[config.mk]
export PLATFORM = ihp-sg13g2
export DESIGN_NAME = vga_fb_arbiter
export DESIGN_NICKNAME = d
export VERILOG_FILES = /design/src/rtl/vga_fb_arbiter.sv
export SDC_FILE = /design/constraint.sdc
export NUM_CORES = 1
export LEC_CHECK = 0
export ABC_AREA = 1
export CORE_MARGIN = 20
export CORE_UTILIZATION = 56
export CTS_BUF_LIST = sg13g2_buf_16
export DETAILED_ROUTE_END_ITERATION = 12
export DONT_BUFFER_PORTS = 1
export GPL_TIMING_DRIVEN = 0
export PLACE_DENSITY_LB_ADDON = 0.1
export SLEW_MARGIN = 15
export SYNTH_ARGS = -nofsm -noshare
export SYNTH_HDL_FRONTEND = slang
export SYNTH_SLANG_ARGS = --single-unit
[constraint.sdc]
create_clock -name i_clk -period 1.3 [get_ports i_clk]
set_input_delay 0.065 -clock i_clk [delete_from_list [all_inputs] [get_ports i_clk]]
set_output_delay 0.065 -clock i_clk [all_outputs]
set_load 0.05 [all_outputs]
[src/rtl/vga_fb_arbiter.sv]
// Framebuffer port arbiter: fixed scanout read slot every 4 pixel clocks, remaining
// slots shared by the game-logic writer and a full-screen clear engine.
module vga_fb_arbiter #(
    parameter int unsigned FB_W     = 160,
    parameter int unsigned FB_H     = 120,
    parameter int unsigned ADDR_W   = 15,
    parameter int unsigned V_ACTIVE = 480
) (
    input  logic              i_clk,
    input  logic              i_reset,
    input  logic [9:0]        i_hcount,
    input  logic [9:0]        i_vcount,
    input  logic              i_video_on,
    input  logic              i_wr_req,
    input  logic [ADDR_W-1:0] i_wr_addr,
    input  logic [2:0]        i_wr_data,
    output logic              o_wr_ack,
    input  logic              i_clear_req,
    input  logic [2:0]        i_clear_color,
    output logic              o_clear_busy,
    output logic              o_vblank_pulse,
    output logic [ADDR_W-1:0] o_mem_addr,
    output logic              o_mem_we,
    output logic [2:0]        o_mem_wdata,
    input  logic [2:0]        i_mem_rdata,
    output logic [2:0]        o_rgb
);

    localparam logic [0:0] S_IDLE  = 1'b0;
    localparam logic [0:0] S_CLEAR = 1'b1;

    localparam logic [ADDR_W-1:0] CLR_LAST = ADDR_W'(FB_W * FB_H - 1);

    logic [0:0]        r_state;
    logic [ADDR_W-1:0] r_clr_cnt;
    logic [2:0]        r_clr_color;
    logic              r_clear_busy;
    logic              r_wr_ack;
    logic              r_vblank;
    logic [ADDR_W-1:0] r_mem_addr;
    logic              r_mem_we;
    logic [2:0]        r_mem_wdata;
    logic [2:0]        r_pix;
    logic [2:0]        r_von_dly;
    logic [1:0]        r_rd_dly;

    logic              w_rd_slot;
    logic              w_wr_grant;
    logic              w_clr_grant;
    logic              w_clr_start;
    logic              w_vblank;
    logic [ADDR_W-1:0] w_rd_addr;

    assign w_rd_slot   = i_video_on && (i_hcount[1:0] == 2'b00);
    assign w_rd_addr   = ADDR_W'(ADDR_W'(i_vcount >> 2) * ADDR_W'(FB_W) + ADDR_W'(i_hcount >> 2));
    // !r_wr_ack keeps a held request from being granted a second time.
    assign w_wr_grant  = !w_rd_slot && (r_state == S_IDLE) && i_wr_req && !r_wr_ack;
    assign w_clr_grant = !w_rd_slot && (r_state == S_CLEAR);
    assign w_clr_start = (r_state == S_IDLE) && i_clear_req;
    assign w_vblank    = (i_vcount == 10'(V_ACTIVE)) && (i_hcount == 10'd0);

    always_ff @(posedge i_clk) begin
        if (i_reset) begin
            r_state      <= S_IDLE;
            r_clr_cnt    <= '0;
            r_clr_color  <= '0;
            r_clear_busy <= 1'b0;
            r_wr_ack     <= 1'b0;
            r_vblank     <= 1'b0;
            r_mem_addr   <= '0;
            r_mem_we     <= 1'b0;
            r_mem_wdata  <= '0;
            r_pix        <= '0;
            r_von_dly    <= '0;
            r_rd_dly     <= '0;
        end else begin
            r_wr_ack  <= w_wr_grant;
            r_vblank  <= w_vblank;
            r_von_dly <= {r_von_dly[1:0], i_video_on};
            r_rd_dly  <= {r_rd_dly[0], w_rd_slot};
            r_mem_we  <= w_wr_grant || w_clr_grant;

            // Read data arrives two clocks after the read slot.
            if (r_rd_dly[1]) begin
                r_pix <= i_mem_rdata;
            end

            if (w_rd_slot) begin
                r_mem_addr <= w_rd_addr;
            end else if (w_wr_grant) begin
                r_mem_addr  <= i_wr_addr;
                r_mem_wdata <= i_wr_data;
            end else if (w_clr_grant) begin
                r_mem_addr  <= r_clr_cnt;
                r_mem_wdata <= r_clr_color;
            end

            if (w_clr_start) begin
                r_state      <= S_CLEAR;
                r_clr_cnt    <= '0;
                r_clr_color  <= i_clear_color;
                r_clear_busy <= 1'b1;
            end else if (w_clr_grant) begin
                if (r_clr_cnt == CLR_LAST) begin
                    r_state      <= S_IDLE;
                    r_clr_cnt    <= '0;
                    r_clear_busy <= 1'b0;
                end else begin
                    r_clr_cnt <= r_clr_cnt + ADDR_W'(1);
                end
            end
        end
    end

    assign o_wr_ack       = r_wr_ack;
    assign o_clear_busy   = r_clear_busy;
    assign o_vblank_pulse = r_vblank;
    assign o_mem_addr     = r_mem_addr;
    assign o_mem_we       = r_mem_we;
    assign o_mem_wdata    = r_mem_wdata;
    assign o_rgb          = r_von_dly[2] ? r_pix : 3'b000;

endmodule

==> results of run 1 <==
-- timing repair --
action / 4_1_cts / 5_1_grt
setup buffers: 46 / 16
pin swaps: 17 / 23
hold endpoints to repair: 2 / 0
gates cloned: 0 / 0
gates resized for setup: 25 / 30
setup endpoints to repair: 28 / 31
hold buffers: 2 / 0
-- per-stage QoR --
stage                     hold slack [ns]  instances  setup WS [ns]  power, µW  utilization
after detailed placement            0.159        424         -0.349       2530        0.639
after floorplan                     0.155        412        -0.0441       2450            -
after CTS                         0.00929        483         -0.118       4050        0.741
after global placement              0.158        412         -0.270       2510        0.629
final                              0.0164        488         -0.183       4060        0.760
after global routing              0.00779        488         -0.296       4180        0.760
-- critical path, cell delays in order, from the launching register on --
cell	delay (ns)
dfrbpq_2	0.29
inv_2	0.06
nor2_2	0.10
inv_4	0.04
nor2b_2	0.06
and2_2	0.11
nand2_2	0.05
nor2_2	0.07
nand2_2	0.07
nor2_2	0.09
nand2_2	0.08
nor2_2	0.11
nand2_2	0.07
nand2_2	0.08
a221oi_1	0.05
-- state kept, by name, indices dropped and copies added, names as in the netlist --
signal          cells
r_rd_dly            2
o_wr_ack            1
o_mem_wdata         3
r_pix               3
o_mem_we            1
r_von_dly           3
o_mem_addr         15
r_clr_cnt          15
o_vblank_pulse      1
o_clear_busy        1
r_clr_color         3
-- worst paths after layout --
path                                   start              to  slack (ns)  depth (start not counted)
worst max register to register  o_clear_busy    r_clr_cnt[8]       -0.18                         14
worst min-delay path             i_vcount[7]  o_vblank_pulse        0.02                          2
worst min register to register  r_von_dly[1]    r_von_dly[2]        0.26                          1
worst max-delay path            o_clear_busy    r_clr_cnt[8]       -0.18                         14
-- logic make-up (layout without fill, tap and decap cells) --
kind of cell              after synthesis  in the layout
buffers and inverters                  54            130
AOI/OAI and AO/OA                      77             77
xor gates and xnor gates               11             11
and+or+nand+nor                       174            174
other                                   1             48
DFF                                    48             48
-- cell usage in the layout (no fill, tap or decap), types with 2 or more instances in the layout --
| cell | n |
|---|---|
| a21oi_1 | 35 |
| a21oi_2 | 2 |
| a221oi_1 | 4 |
| and2_1 | 5 |
| buf_1 | 59 |
| buf_16 | 9 |
| buf_2 | 7 |
| buf_8 | 2 |
| dfrbpq_1 | 43 |
| dfrbpq_2 | 5 |
| dlygate4sd3_1 | 2 |
| inv_1 | 41 |
| inv_2 | 8 |
| inv_4 | 2 |
| nand2_1 | 40 |
| nand2_2 | 11 |
| nand2b_1 | 16 |
| nand3_1 | 19 |
| nand4_1 | 2 |
| nor2_1 | 30 |
| nor2_2 | 12 |
| nor2b_1 | 7 |
| nor2b_2 | 2 |
| nor3_1 | 9 |
| nor3_2 | 13 |
| nor4_1 | 3 |
| o21ai_1 | 34 |
| tiehi | 48 |
| xnor2_1 | 6 |
| xor2_1 | 5 |
-- power groups by stage --
| stage | Sequential, µW | Clock [µW] | Combinational [µW] |
|---|---|---|---|
| 3_3_place_gp | 2220 | 0 | 289 |
| 6_report | 2210 | 1490 | 360 |
| 3_5_place_dp | 2230 | 0 | 306 |
| 2_1_floorplan | 2210 | 0 | 240 |
| 4_1_cts | 2210 | 1500 | 331 |
| 5_1_grt | 2220 | 1560 | 401 |
-- metal layers --
metal   routed length (µm)  share of wire  vias to the layer above  global-route usage
Metal1                   -              -                     1437                   -
Metal2                6720           0.56                     1275               0.261
Metal3                4520           0.38                      115               0.119
Metal4                 703          0.059                        0                   0
Metal5                   0              0                        -                   0
-- layout make-up --
type                       count  area, µm²
fill                         390       2060
multi-input combinational    262       2530
sequential                    48       2360
timing repair buffer          60        481
tie                           48        348
clock inverter                 7       38.1
inverter                      44        265
buffer                        10       90.7
clock buffer                   9        408
==> reports/metrics.csv, run 1 <==
metric,value,unit
drt-initial-drc-count,258,
fmax,674,MHz
violations,negative setup slack,
dp_hpwl,8830,µm
fin_crit,1.48,ns
seq_area_frac_synth,0.467,
slew_headroom,0.862,
cts_tree,done,
drc_errors,0,
worst_pin_slew,0.346,ns
maxCapViolCount,0,
ant_nets,0,
synthCells,365,
htreeDepth,3,
min_path_type,in2reg,
synth_comb_area_leader,simple AND/OR/NAND/NOR gates,
drt_first_pass_iters,4,
power_frac_comb,0.089,
slew_viol_final,0,
synth.ff_latch_count,48,
synth_compound_area_frac,0.144,
p_per_area,623,nW/µm²
fin_crit_sh,1.14,
muxShareOfSynthArea,0,
clk_pin_slew_worst_paths,0.03,ns
hold_viol_final,0,
drive_above_1_share,0.154,
arrival,1.51,ns
fin_area,6520,µm²
start_kind,flip-flop,
drv_fanout,0,
io_buffers,0,
dieArea,18200,µm²
critPathKind,reg2reg,
yosysMostFrequentCell,dfrbpq_1,
p_seq_frac,0.544,
first_global_vias,2669,
synth_top_area_frac,0.467,
cts-root-buf,buf_16,
rsz0062_at_grt,true,
finClkSkew,0.00603,ns
ys.warnings.count,1,
row_count,24,
grt_util_all_layers,0.0902,
syn_avg_cell_area,13.8,µm²
num_tap_cells,0,
syn_to_final_growth,29.4,%
critPathMaxFanout,5,
core-area,8580,µm²
via_count,2827,
p_switching,812,µW
worst_setup_path_end_kind,flip-flop,
cellInternalPower,3250,µW
routedWlPerCell,24.5,µm
ys_top_cells_by_area,"dfrbpq_1 47%, nand2_1 6.8%, a21oi_1 6.7%",
post_dp_cell_area,5480,µm²
yosys.area_share.simple,0.293,
synthDistinctLibCells,28,
wl,11900,µm
die_w,135,µm
synth_top_flop_cell,dfrbpq_1,
globalplace.congestion,0.461,
cts_buffer_depth,2,
tns,-1.07,ns
peakVddDrop,5.17,mV
grt_max_degree,9,
setup_viol_count_final,9,
layout_setup_ws,-0.183,ns
outcome,"complete, but fails checks",
io_pins,74,
diodes,0,
grt.overflow.total,0,
switching_share,0.200,
synth-xor-area-share,0.0317,
cp.required,1.32,ns
start_util,0.587,
antenna_found_initial,0,
clkLatencyLatePin,0.16,ns
synth_top_cells_by_count,"48 x dfrbpq_1, 47 x nand2_1, 42 x inv_1, 37 x a21oi_1, 36 x nor2_1",
grt_pass1_wl,17800,µm
via_per_inst,5.79,
synth_area,5040,µm²
cts_buffers,9,
p_leak,0.165,µW
die_h,135,µm
cts_sinks,48,
synth_top_cell_by_area,dfrbpq_1,
layout.nets,532,
clkPwrFrac,0.368,
(Power assumes the default switching activity.)
==> inputs of run 2 (changes only) <==
CORE_UTILIZATION = 55   (was 56)
clock period = 1.2 ns   (was 1.3 ns; I/O delays follow)
==> run 2 against run 1 <==
Clock skew is 0.0039 ns lower. Combinational power is 24% higher. Die area grew 1.3%. Sequential cell count stayed put. The run still ends with negative setup slack unresolved. Non-clock buffer count is 13 higher. Fmax shrank 2.2%. Clock power is 9% higher. First-iteration DRC count is 14% lower. Sequential power is 9% higher. Wire length is 6.3% higher. Setup slack worse by 0.13 ns.
==> reports/metrics.csv, run 2 (synthesized netlist as in run 1, its figures left out) <==
metric,value,unit,change
layout_common_cells,"60 x buf_1, 48 x tiehi, 43 x dfrbpq_1",,
clk_pin_slew_worst_paths,0.02,ns,about the same
setup_viol_count_final,16,,+7
wl,12700,µm,+6.3%
p_leak,0.164,µW,-1.1%
min_path_type,in2reg,,
diodes,0,,unchanged
critPathMaxFanout,5,,unchanged
fin_crit,1.52,ns,+0.0337 ns
cp_cell_sequence,inv_2 -> nor2_2 -> inv_4 -> nor2b_2 -> and2_2 -> nand2_2 -> nor2_2 -> nand2_2 -> nor2_2 -> nand2_2 -> nor2_2 -> inv_1 -> a221oi_1,,
cts_tree,done,,
htreeDepth,3,,unchanged
grt_pass1_wl,18100,µm,+1.7%
drv_fanout,0,,unchanged
first_global_vias,2679,,+0.37%
routedWlPerCell,25.4,µm,+3.6%
final_common_cell,buf_1,,
dp.cells,424,,unchanged
wl_metal2,6890,µm,+2.6%
clkLatencyLatePin,0.16,ns,about the same
globalplace.congestion,0.472,,+2.5%
die_h,136,µm,+0.64%
cts_buffers,9,,unchanged
arrival,1.53,ns,+0.02 ns
cp_slowest_cell,dfrbpq_2,,
maxCapViolCount,0,,unchanged
layout_setup_ws,-0.316,ns,-0.134 ns
slew_headroom,0.896,,+0.0336
dieArea,18400,µm²,+1.3%
dr_wl_metal3,4860,µm,+7.4%
fin_util,0.783,,+0.0231
grt_max_degree,9,,unchanged
drt-initial-drc-count,221,,-14%
drc_errors,0,,unchanged
nFillCells,366,,-6.2%
cts_buffer_depth,2,,unchanged
fmax,659,MHz,-2.2%
peakVddDrop,7.68,mV,+48%
ant_nets,0,,unchanged
worst_setup_path_end_kind,flip-flop,,
row_count,24,,unchanged
dr_wl_metal4,954,µm,+36%
via_per_inst,5.77,,-0.42%
violations,negative setup slack,,
top_usage_layer,Metal2,,
rsz0062_at_grt,true,,
slew_viol_final,0,,unchanged
core-area,8670,µm²,+1.0%
die_w,136,µm,+0.64%
critPathMaxStageDelay,0.30,ns,about the same
critPathKind,reg2reg,,
via_count,2890,,+2.2%
syn_to_final_growth,34.7,%,
crit_path_frequent_cell,nor2_2,,
cp.required,1.22,ns,-0.10 ns
cts-root-buf,buf_16,,
finClkSkew,0.00209,ns,-0.00394 ns
final_cells,501,,+2.7%
hold_viol_final,0,,unchanged
p_per_area,657,nW/µm²,+5.4%
start_util,0.581,,-0.00590
io_buffers,0,,unchanged
layout.nets,545,,+2.4%
worst_pin_slew,0.261,ns,-0.0843 ns
cts_sinks,48,,unchanged
antenna_found_initial,0,,unchanged
start_kind,flip-flop,,
drive_above_1_share,0.196,,+0.0419
num_tap_cells,0,,unchanged
fin_crit_sh,1.26,,+0.123
drt_first_pass_iters,5,,+1
grt.overflow.total,0,,unchanged
io_pins,74,,unchanged
dp_hpwl,8930,µm,+1.2%
grt_use_metal3,0.127,,+0.00866
outcome,"complete, but fails checks",,
grt_use_metal4,0.00260,,+0.00260
grtUsagemetal2,0.254,,-0.00704
grt_util_all_layers,0.0919,,+0.00165
==> run 2: changes by cell type in the layout (fill, tap and decap cells not counted), sizes merged <==
| cell | delta |
|---|---|
| buf | +10 |
| dlygate4sd3 | +3 |
==> run 2: area by class of cell <==
cell class	instances	area, µm²	share of cell area
Sequential cell	48	2360	0.348
Buffer	10	107	0.0158
Multi-Input combinational cell	262	2570	0.379
Inverter	44	276	0.0406
Clock buffer	9	408	0.0602
Timing Repair Buffer	73	675	0.0995
Clock inverter	7	38.1	0.00561
Tie cell	48	348	0.0513
==> run 2: routing by layer <==
metal   up-vias  share of wire
Metal1     1463              -
Metal3      136           0.38
Metal2     1291           0.54
Metal5        -              0
Metal4        0          0.075
==> run 2: path summary, 6_finish.rpt <==
| path | startpoint | end | slack (ns) | cells past startpoint |
|---|---|---|---|---|
| worst max-delay path | o_clear_busy | r_clr_cnt[8] | -0.32 | 13 |
| worst min register to register | r_rd_dly[0] | r_rd_dly[1] | 0.26 | 1 |
| worst min-delay path | i_mem_rdata[1] | r_pix[1] | 0.02 | 2 |
| worst max register to register | o_clear_busy | r_clr_cnt[8] | -0.32 | 13 |
==> run 2: stage by stage <==
step / TNS, ns / worst slack, ns / power, µW / area, µm² / hold slack [ns]
after global placement: -7.66 / -0.361 / 2720 / 5400 / 0.153
after global routing: -3.86 / -0.377 / 4580 / 6790 / 0.0234
after CTS: -1.78 / -0.222 / 4410 / 6500 / 0.0136
final: -2.75 / -0.316 / 4460 / 6790 / 0.0207
after floorplan: -1.26 / -0.144 / 2650 / 5400 / 0.150
after detailed placement: -9.59 / -0.447 / 2740 / 5480 / 0.155
==> run 2: power breakdown <==
part	switching (µW)	internal (µW)	total, µW
Sequential	130	2260	2400
Clock	508	1110	1620
Combinational	258	189	447
==> run 2: repair_timing <==
item | in CTS | in global routing
pin swaps | 20 | 39
setup buffers | 55 | 23
resized for setup | 39 | 46
hold buffers | 5 | 0
setup endpoints to repair | 34 | 35
cloned | 0 | 0
endpoints found under the hold margin | 4 | 0
==> run 2: critical path, delay by kind of cell, from the launching register on <==
kind,cells,cell delay (ns)
compound gates,1,0.14
buf+inv,3,0.17
flops,1,0.30
simple gates,9,0.75
==> inputs of run 3 (changes only) <==
==> constraint.sdc (replaced) <==
create_clock -name i_clk -period 1.2 [get_ports i_clk]
set_input_delay 0.06 -clock i_clk [delete_from_list [all_inputs] [get_ports i_clk]]
set_output_delay 0.06 -clock i_clk [all_outputs]
set_load 0.01 [all_outputs]
==> run 3 against run 2 <==
The flow still finishes with violations (negative setup slack). Via count is 5.6% lower. Register-to-register slack better by 0.15 ns. Sequential cell count stayed put. Count of clock-buffer cells in the layout unchanged. Die area stayed put. Highest routed layer unchanged. Fmax grew 11%. Global-route usage is 0.44 points lower.
==> reports/metrics.csv, run 3 (synthesized netlist as in run 1, its figures left out) <==
metric,value,unit,change
outcome,"complete, but fails checks",,
violations,negative setup slack,,
critPathMaxStageDelay,0.22,ns,-0.08 ns
fmax,732,MHz,+11%
start_kind,flip-flop,,
p_per_area,672,nW/µm²,+2.2%
timing.hold.ws,0.0116,ns,-0.00910 ns
arrival,1.40,ns,-0.13 ns
tns,-1.08,ns,+1.66 ns
worstRegToRegCells,13,,unchanged
layout_setup_ws,-0.167,ns,+0.150 ns
layout.nets,522,,-4.2%
wl,11800,µm,-7.4%
core-area,8670,µm²,unchanged
drive_above_1_share,0.153,,-0.0426
slew_headroom,0.878,,-0.0182
cts_buffers,9,,unchanged
via_per_inst,5.72,,-0.86%
maxCapViolCount,0,,unchanged
htreeDepth,3,,unchanged
grt_max_degree,9,,unchanged
antenna_found_initial,0,,unchanged
cp.required,1.23,ns,about the same
grt_util_all_layers,0.0875,,-0.00439
cp_num_buf_inv,3,,unchanged
min_path_type,in2reg,,
cts-root-buf,buf_16,,
clkLatencyLatePin,0.16,ns,about the same
hold_depth,2,,unchanged
fin_util,0.742,,-0.0410
syn_to_final_growth,27.7,%,
slew_viol_final,0,,unchanged
final_common_cell,tiehi,,
drv_fanout,0,,unchanged
clk_pin_slew_worst_paths,0.03,ns,about the same
io_buffers,0,,unchanged
grt_pass1_wl,17300,µm,-4.4%
critPathMaxFanout,3,,-2
critPathKind,reg2reg,,
num_tap_cells,0,,unchanged
rsz0062_at_grt,true,,
cp_top_family,simple AND/OR/NAND/NOR gates,,
p_leak,0.173,µW,+5.4%
row_count,24,,unchanged
cts_buffer_depth,2,,unchanged
total_power,4320,µW,-3.1%
dp_hpwl,8860,µm,-0.85%
nFillCells,418,,+14%
cp_slowest_cell,dfrbpq_1,,
cts_sinks,48,,unchanged
drt-initial-drc-count,244,,+10%
die_w,136,µm,unchanged
drt_first_pass_iters,4,,-1
ant_nets,0,,unchanged
first_global_vias,2695,,+0.60%
die_h,136,µm,unchanged
layout_common_cells,"48 x tiehi, 45 x buf_1, 43 x dfrbpq_1",,
reg2reg_from,r_clr_cnt[5],,
setup_viol_count_final,9,,-7
hold_path.startpoint,i_vcount[7],,
r2r_slack,-0.17,ns,+0.15 ns
grt.overflow.total,0,,unchanged
fin_crit_sh,1.14,,-0.125
drc_errors,0,,unchanged
cp_cell_sequence,inv_2 -> nor4_2 -> nand3_1 -> nor2_2 -> inv_2 -> nor3_2 -> and2_2 -> nand2_2 -> nor2_2 -> nand2_2 -> inv_2 -> nor2_2 -> nor3_2,,
via_count,2728,,-5.6%
r2r_end,r_clr_cnt[14],,
io_pins,74,,unchanged
hold_viol_final,0,,unchanged
finClkSkew,0.00256,ns,+0.000470 ns
dieArea,18400,µm²,unchanged
diodes,0,,unchanged
fin_crit,1.37,ns,-0.150 ns
worst_pin_slew,0.307,ns,+0.0457 ns
cts_tree,done,,
start_util,0.581,,unchanged
routedWlPerCell,24.7,µm,-2.7%
globalplace.congestion,0.472,,unchanged
worst_setup_path_end_kind,flip-flop,,
peakVddDrop,10.6,mV,+38%
min_to,o_vblank_pulse,,
-- run 3: layout make-up --
| cell class | instances | area, µm² | share of cell area |
|---|---|---|---|
| clock buffers | 9 | 408 | 0.0635 |
| flip-flops and latches | 48 | 2360 | 0.367 |
| repair buffers | 50 | 434 | 0.0674 |
| tie cells | 48 | 348 | 0.0542 |
| inverters | 44 | 267 | 0.0415 |
| clock inverters | 6 | 32.7 | 0.00508 |
| plain buffers | 10 | 76.2 | 0.0119 |
| multi-input cells | 262 | 2500 | 0.389 |
-- run 3: stage by stage --
step	worst slack (ns)	area (µm²)	cells
after floorplan	-0.0838	5400	412
after global placement	-0.279	5400	412
after detailed placement	-0.439	5490	424
after CTS	-0.229	6240	465
after global routing	-0.276	6430	477
final	-0.167	6430	477
-- run 3: worst register-to-register path, stage by stage, from the launching register on --
cell and delay [ns]:
dfrbpq_1 0.22, inv_2 0.06, nor4_2 0.12, nand3_1 0.12, nor2_2 0.10, inv_2 0.04
nor3_2 0.10, and2_2 0.13, nand2_2 0.05, nor2_2 0.07, nand2_2 0.06, inv_2 0.04
nor2_2 0.03, nor3_2 0.07
-- run 3: power breakdown --
| group | switching, µW | internal [µW] | total, µW |
|---|---|---|---|
| combinational | 238 | 155 | 393 |
| clock | 508 | 1100 | 1610 |
| sequential | 48.5 | 2260 | 2310 |
| total | 794 | 3520 | 4320 |
-- run 3: worst max-delay path by stage --
stage	slack (ns)	to	depth (start not counted)	start
floorplan	-0.08	r_clr_cnt[8]	14	o_clear_busy
global placement	-0.28	r_clr_cnt[8]	13	o_clear_busy
detailed placement	-0.44	r_clr_cnt[8]	16	i_hcount[0]
CTS	-0.23	r_clr_cnt[14]	13	r_clr_cnt[0]
global route	-0.28	r_clr_cnt[14]	13	r_clr_cnt[5]
finish	-0.17	r_clr_cnt[14]	13	r_clr_cnt[5]
-- run 3: layer usage --
layer   GRT usage  wire length (µm)  vias up
Metal1          -                 -     1418
Metal2      0.229              6430     1221
Metal3      0.129              4700       89
Metal4    0.00441               636        0
Metal5          0                 0        -
-- run 3: timing repair --
item | in CTS | in global routing
setup endpoints to repair | 28 | 29
hold buffers | 5 | 0
pin swaps | 18 | 23
endpoints found under the hold margin | 5 | 0
setup buffers | 25 | 15
gates resized for setup | 20 | 28
